**src/rtl/ts_32to8.sv**
```systemverilog
// ts_32to8: packet words {sof,data[31:0]} to byte stream {sof,byte}.
// Build option TS_32TO8_RESYNC_EN: a sof word outside HDR restarts the packet.
module ts_32to8 #(
  parameter int FIFO_DEPTH = 64
) (
  input  logic        clk_main,
  input  logic        rst,
  input  logic [32:0] ts_din,
  input  logic        ts_din_en,
  output logic        ts_din_rdy,
  output logic [8:0]  ts_dout,
  output logic        ts_dout_en,
  output logic [15:0] drop_cnt
);

  localparam int AW = $clog2(FIFO_DEPTH);
  localparam int CW = AW + 1;
  localparam logic [CW-1:0] RDY_MAX = CW'(FIFO_DEPTH - 3);
  localparam logic [CW-1:0] FULL    = CW'(FIFO_DEPTH);
  localparam logic [5:0]    PAY_LAST = 6'd46;

  typedef enum logic [2:0] {
    S_HDR,
    S_PID,
    S_GBE,
    S_IP,
    S_PORT,
    S_PAY
  } state_e;

  // nb holds the byte count minus one
  typedef struct packed {
    logic        sof;
    logic [1:0]  nb;
    logic [31:0] data;
  } ent_t;

  state_e      state_q, state_d;
  logic [5:0]  pay_q, pay_d;

  logic        hdr_word;
  logic        wr_req;
  ent_t        wr_ent;
  logic        bad_drop;
  logic        sync_drop;

  ent_t        mem [FIFO_DEPTH];
  logic [AW-1:0] wr_ptr_q, wr_ptr_d;
  logic [AW-1:0] rd_ptr_q, rd_ptr_d;
  logic [CW-1:0] cnt_q, cnt_d;
  logic        ovf;
  logic        wr_do;
  logic        pop;
  ent_t        head;

  ent_t        cur_q, cur_d;
  logic        vld_q, vld_d;
  logic [1:0]  idx_q, idx_d;
  logic        last;
  logic [1:0]  sel;
  logic [7:0]  cur_byte;

  logic [8:0]  dout_q, dout_d;
  logic        dout_en_q, dout_en_d;
  logic        rdy_q, rdy_d;
  logic [15:0] drop_q, drop_d;
  logic [16:0] drop_sum;

`ifdef TS_32TO8_RESYNC_EN
  assign hdr_word = ts_din[32];
`else
  assign hdr_word = ts_din[32] && (state_q == S_HDR);
`endif

  always_ff @(posedge clk_main) begin
    if (rst) begin
      state_q <= S_HDR;
      pay_q   <= '0;
    end else begin
      state_q <= state_d;
      pay_q   <= pay_d;
    end
  end

  always_comb begin
    state_d = state_q;
    pay_d   = pay_q;
    if (ts_din_en) begin
      if (hdr_word) begin
        state_d = S_PID;
        pay_d   = '0;
      end else begin
        unique case (state_q)
          S_HDR:  state_d = S_HDR;
          S_PID:  state_d = S_GBE;
          S_GBE:  state_d = S_IP;
          S_IP:   state_d = S_PORT;
          S_PORT: state_d = S_PAY;
          S_PAY: begin
            if (pay_q == PAY_LAST) begin
              state_d = S_HDR;
              pay_d   = '0;
            end else begin
              pay_d = pay_q + 6'd1;
            end
          end
          default: state_d = S_HDR;
        endcase
      end
    end
  end

  always_comb begin
    wr_req    = 1'b0;
    wr_ent    = '0;
    bad_drop  = 1'b0;
    sync_drop = 1'b0;
    if (ts_din_en) begin
      if (hdr_word) begin
        wr_req         = 1'b1;
        wr_ent.sof     = 1'b1;
        wr_ent.nb      = 2'd0;
        wr_ent.data    = {24'h0, ts_din[7:0]};
        sync_drop      = (state_q != S_HDR);
      end else begin
        unique case (state_q)
          S_HDR: bad_drop = 1'b1;
          S_PID, S_PORT: begin
            wr_req      = 1'b1;
            wr_ent.nb   = 2'd1;
            wr_ent.data = {16'h0, ts_din[15:0]};
          end
          S_GBE: begin
            wr_req      = 1'b1;
            wr_ent.nb   = 2'd0;
            wr_ent.data = {24'h0, ts_din[7:0]};
          end
          S_IP, S_PAY: begin
            wr_req      = 1'b1;
            wr_ent.nb   = 2'd3;
            wr_ent.data = ts_din[31:0];
          end
          default: bad_drop = 1'b1;
        endcase
      end
    end
  end

  // Overflowed words are lost but the parser has already advanced
  assign ovf   = wr_req && (cnt_q == FULL);
  assign wr_do = wr_req && !ovf;
  assign head  = mem[rd_ptr_q];

  always_ff @(posedge clk_main) begin
    if (wr_do) begin
      mem[wr_ptr_q] <= wr_ent;
    end
  end

  always_comb begin
    wr_ptr_d = wr_do ? wr_ptr_q + 1'b1 : wr_ptr_q;
    rd_ptr_d = pop ? rd_ptr_q + 1'b1 : rd_ptr_q;
    cnt_d    = cnt_q;
    unique case ({wr_do, pop})
      2'b10:   cnt_d = cnt_q + 1'b1;
      2'b01:   cnt_d = cnt_q - 1'b1;
      default: cnt_d = cnt_q;
    endcase
  end

  assign last     = (idx_q == cur_q.nb);
  assign pop      = (cnt_q != '0) && (!vld_q || last);
  assign sel      = cur_q.nb - idx_q;
  assign cur_byte = cur_q.data[{sel, 3'b000} +: 8];

  always_comb begin
    cur_d = cur_q;
    vld_d = vld_q;
    idx_d = idx_q;
    if (pop) begin
      cur_d = head;
      vld_d = 1'b1;
      idx_d = 2'd0;
    end else if (vld_q && !last) begin
      idx_d = idx_q + 2'd1;
    end else if (vld_q) begin
      vld_d = 1'b0;
    end
  end

  always_comb begin
    dout_en_d = vld_q;
    dout_d    = vld_q ? {cur_q.sof, cur_byte} : 9'h000;
    rdy_d     = (cnt_q <= RDY_MAX);
    drop_sum  = {1'b0, drop_q}
              + 17'(ovf)
              + 17'(bad_drop)
              + 17'(sync_drop);
    drop_d    = drop_sum[16] ? 16'hFFFF : drop_sum[15:0];
  end

  always_ff @(posedge clk_main) begin
    if (rst) begin
      wr_ptr_q  <= '0;
      rd_ptr_q  <= '0;
      cnt_q     <= '0;
      cur_q     <= '0;
      vld_q     <= 1'b0;
      idx_q     <= 2'd0;
      dout_q    <= 9'h000;
      dout_en_q <= 1'b0;
      rdy_q     <= 1'b1;
      drop_q    <= 16'h0000;
    end else begin
      wr_ptr_q  <= wr_ptr_d;
      rd_ptr_q  <= rd_ptr_d;
      cnt_q     <= cnt_d;
      cur_q     <= cur_d;
      vld_q     <= vld_d;
      idx_q     <= idx_d;
      dout_q    <= dout_d;
      dout_en_q <= dout_en_d;
      rdy_q     <= rdy_d;
      drop_q    <= drop_d;
    end
  end

  assign ts_dout    = dout_q;
  assign ts_dout_en = dout_en_q;
  assign ts_din_rdy = rdy_q;
  assign drop_cnt   = drop_q;

endmodule

```
**config.mk**
```make
export PLATFORM = asap7
export DESIGN_NAME = ts_32to8
export DESIGN_NICKNAME = d
export VERILOG_FILES = /design/src/rtl/ts_32to8.sv
export SDC_FILE = /design/constraint.sdc
export NUM_CORES = 2
export LEC_CHECK = 0
export BUFFER_PORTS_ARGS = -buffer_cell BUFx2_ASAP7_75t_R
export CAP_MARGIN = 5
export CELL_PAD_IN_SITES_DETAIL_PLACEMENT = 0
export CELL_PAD_IN_SITES_GLOBAL_PLACEMENT = 1
export CORE_UTILIZATION = 51
export CORNER = BC
export DETAILED_ROUTE_END_ITERATION = 6
export PLACE_DENSITY_LB_ADDON = 0.15
export SETUP_SLACK_MARGIN = 50.0
export SKIP_LAST_GASP = 1
export SLEW_MARGIN = 5
export SYNTH_ARGS = -nofsm -noshare
export SYNTH_HDL_FRONTEND = slang
export SYNTH_SLANG_ARGS = --single-unit
```
**constraint.sdc**
```tcl
# times in ps, capacitances in fF
create_clock -name clk_main -period 390 [get_ports clk_main]
set_input_delay 39 -clock clk_main [delete_from_list [all_inputs] [get_ports clk_main]]
set_output_delay 39 -clock clk_main [all_outputs]
set_load 2 [all_outputs]
```
==> impl_metrics.yaml <==
route:
  vias_per_cell: 8.72
  drt_wl_total_mm: 42.5
  drtIter0Drc: 2274
  postRouteAntennaNets: 0
  routedWlPerCell_um: 3.46
  routed-via-count: 107000
  drc: 0
  dr.pass1.iters: 6
clocking:
  cts_buffers: 134
  clk_latency_ps: 100
  clkTransAtPathRegs_ps: 14
  cts_root_buf: "BUFx16f"
  cts_sinks: 2333
  h-tree-depth: 4
  cts_tree: "done"
  clock_path_buffers: 4
finish:
  nNetsFinal: 11600
  drive_above_1_share_pct: 27.8
  fill_cells: 14800
  antenna_cells: 0
  areaGrowthSynthToFinish_pct: 4.97
power_and_ir_drop:
  share_clk_of_total_power_pct: 34.0
  intPower_mw: 18.2
  seqPwrFrac_pct: 39.1
  switching_power_mw: 7.48
  irDropWorstVdd_v: 0.00663
  p_leak_nw: 1170
  sw_frac_of_total_pct: 29.2
  pwr_density_cell_nw_per_um2: 15900
  p_comb_share_pct: 26.9
placed_design:
  place_hpwl_mm: 27.7
  gp_congestion: 0.623
  port_buffers: 62
critical_path:
  cp-start-kind: "flip-flop"
  crit_type: "flip-flop to flip-flop"
  slowest_stage: "DFFHQNx3"
  cp_top_family: "buffers and inverters"
  path_cells: "BUFx12f -> BUFx3 -> BUFx3 -> BUFx6f -> AND2x2 -> AO21x1 -> AO22x1 -> OR3x1 -> OA21x2 -> OA211x2 -> AOI221x1"
  crit_fanout: 45
  crit_top_cell: "BUFx3"
  regToRegStartpoint: "rd_ptr_q[0]"
  cp-end-kind: "flip-flop"
  cp.buffers_inverters: 4
  worstPathRequired_ps: 466
  worstSetupStartpoint: "rd_ptr_q[0]"
  crit_arrival_ps: 438
  max_stage_delay_ps: 60
grt:
  top_usage_layer: "M2"
  use_m2_pct: 36.1
  grtUsageTotal_pct: 15.1
  grt_pass1_vias: 90800
  grt_max_degree: 107
  grt_util_m4_pct: 4.36
  use_m3_pct: 30.8
  grt_overflow: 0
  grt_first_pass_wirelength_mm: 59.3
floorplan:
  die-area_um2: 3250
  die_y_um: 57.0
  die_x_um: 57.0
  io_pins: 63
  start_util_pct: 51.2
  rows: 203
  core-area_um2: 3010
logic_synthesis:
  yosysTopAreaCellShare_pct: 44.1
  yosysUniqueCellTypes: 46
  ys_warn_count: 1
  synth_top_area_cell: "DFFHQNx1"
  ys_seq_area_share_pct: 44.1
  syn-num-nets: 12000
  async_flop_share_pct: 0
  ys_ff_latch: 2333
  synth_area_um2: 1540
  synth_area_per_cell_um2: 0.129
  yosys_most_used_dff: "DFFHQNx1"
  synth_area_leaders: "DFFHQNx1 44%, AO21x1 13%, NOR2x1 8.1%"
  synth_cells: 11900
timing:
  finalCritPeriodShare_pct: 92.7
  finalSetupTns_ps: 0
  clock_skew_ps: 12.9
  setup_viol_count_final: 0
  min_period_ps: 361
  tightest_slew_ps: 258
  fmax_mhz: 2770
  rsz0062_at_grt: "yes"
  hold_viol_final: 0
  relSlewSlack_pct: 19.5
  holdWs_ps: 19.9
  maxSlewViolCount: 0
flow_run:
  drv_cap: 0
run_status:
  run_status: "complete, no violations"
min_path:
  min_path_type: "input port to flip-flop"
  min_from: "ts_din[6]"
-- layout by cell type, fill, tap and decap left out, types with 11 or more instances in the layout --
| master | count |
|---|---|
| AOI211x1 | 18 |
| OA211x2 | 481 |
| INVx3 | 11 |
| OA21x2 | 813 |
| OR2x2 | 144 |
| BUFx2 | 131 |
| DFFHQNx1 | 2328 |
| BUFx6f | 182 |
| AND4x1 | 23 |
| AND2x4 | 18 |
| AO221x1 | 22 |
| OR4x1 | 72 |
| INVx1 | 415 |
| BUFx4f | 39 |
| AND2x2 | 686 |
| BUFx24 | 127 |
| OA22x2 | 19 |
| AO21x1 | 2278 |
| AO222x2 | 21 |
| OA33x2 | 16 |
| NOR2x1 | 1416 |
| BUFx12 | 20 |
| XNOR2x2 | 19 |
| NAND2x2 | 26 |
| AO32x1 | 11 |
| OR5x1 | 14 |
| AND3x2 | 55 |
| BUFx16f | 18 |
| AND3x1 | 153 |
| AO22x1 | 226 |
| NAND2x1 | 1132 |
| BUFx3 | 357 |
| OR3x1 | 173 |
| OAI21x1 | 54 |
| AOI22x1 | 24 |
| AOI21x1 | 31 |
-- worst paths after layout --
path	slack [ps]	depth (start not counted)	to
min	20	4	mem[12][6]
min reg2reg	41	1	cur_q[29]
max	29	11	cur_q[13]
max reg2reg	29	11	cur_q[13]
-- cell type report --
cell class	count	area, µm²	area share, %
multi-input combinational	8008	759	46.9
sequential	2333	680	42.1
clock buffer	211	70.3	4.35
timing repair buffer	673	69.9	4.32
inverter	419	18.5	1.14
tap	611	17.8	1.10
clock inverter	19	2.06	0.127
-- kinds of logic after synthesis --
family,Yosys count,synth area share (%)
adders and majority gates,3,0.0397
xor gates and xnor gates,23,0.239
DFF,2333,44.1
AOI/OAI and AO/OA,4045,26.2
and+or+nand+nor,3937,22.6
buffers and inverters,1607,6.86
-- worst register-to-register path, delay by kind of cell (launching register included) --
kind	cells	stage delay, ps
buffers and inverters	4	101
and+or+nand+nor	2	92
AOI/OAI and AO/OA	5	90
DFF	1	60
-- repair_timing --
item,4_1_cts,5_1_grt
hold buffers,58,0
pin swaps,9,20
setup buffers,7,18
gates resized for setup,9,46
gates cloned,1,1
setup endpoints to repair,27,47
endpoints found under the hold margin,265,0
-- state kept, by name, indices dropped and copies added (netlist names) --
name	flops
ts_dout	9
cnt_q	7
idx_q	2
state_q	3
ts_dout_en	1
rd_ptr_q	6
ts_din_rdy	1
wr_ptr_q	6
drop_cnt	16
dout_en_d	1
mem	2240
pay_q	6
cur_q	35
-- stage by stage --
stage,power (mW),instances,cell area [µm²],util [%],worst slack (ps)
floorplan,15.9,11900,1540,-,22.2
global placement,17.0,12000,1540,51.0,17.6
detailed placement,17.0,12000,1540,51.0,17.6
CTS,25.5,12300,1610,53.6,43.0
global route,26.1,12300,1620,53.7,25.4
finish,25.6,12300,1620,53.7,28.5
-- metal layers --
| metal | share of wire (%) | up-vias | wire length (µm) |
|---|---|---|---|
| M7 | 0 | - | 0 |
| M6 | 0.23 | 0 | 97 |
| M5 | 2.2 | 19 | 944 |
| M4 | 12 | 499 | 4890 |
| M3 | 48 | 6591 | 20300 |
| M2 | 38 | 60700 | 16200 |
| M1 | - | 39300 | - |
-- power groups by stage --
stage / combinational, mW / clock [mW] / sequential [mW]
global placement: 6.66 / 0 / 10.4
finish: 6.91 / 8.71 / 10.0
global route: 7.09 / 8.97 / 10.0
floorplan: 5.56 / 0 / 10.3
detailed placement: 6.69 / 0 / 10.4
CTS: 6.73 / 8.73 / 10.0
-- synth_stat cells (2+ instances only) --
cell type	number
AND2x2	705
AND3x1	209
AND4x1	23
AND5x1	6
AO21x1	2281
AO221x1	22
AO222x2	21
AO22x1	226
AO32x1	12
AO33x2	7
AOI211x1	18
AOI21x1	31
AOI221x1	10
AOI22x1	24
BUFx2	1146
BUFx3	37
BUFx4f	3
BUFx6f	2
DFFHQNx1	2333
FAx1	3
INVx1	417
INVx2	2
NAND2x1	1152
NAND2x2	6
NAND3x1	7
NOR2x1	1420
OA211x2	481
OA21x2	813
OA222x2	5
OA22x2	19
OA33x2	16
OAI21x1	54
OAI22x1	3
OR2x2	144
OR3x1	173
OR4x1	73
OR5x1	14
XNOR2x2	19
XOR2x2	4
(Power assumes the default switching activity.)
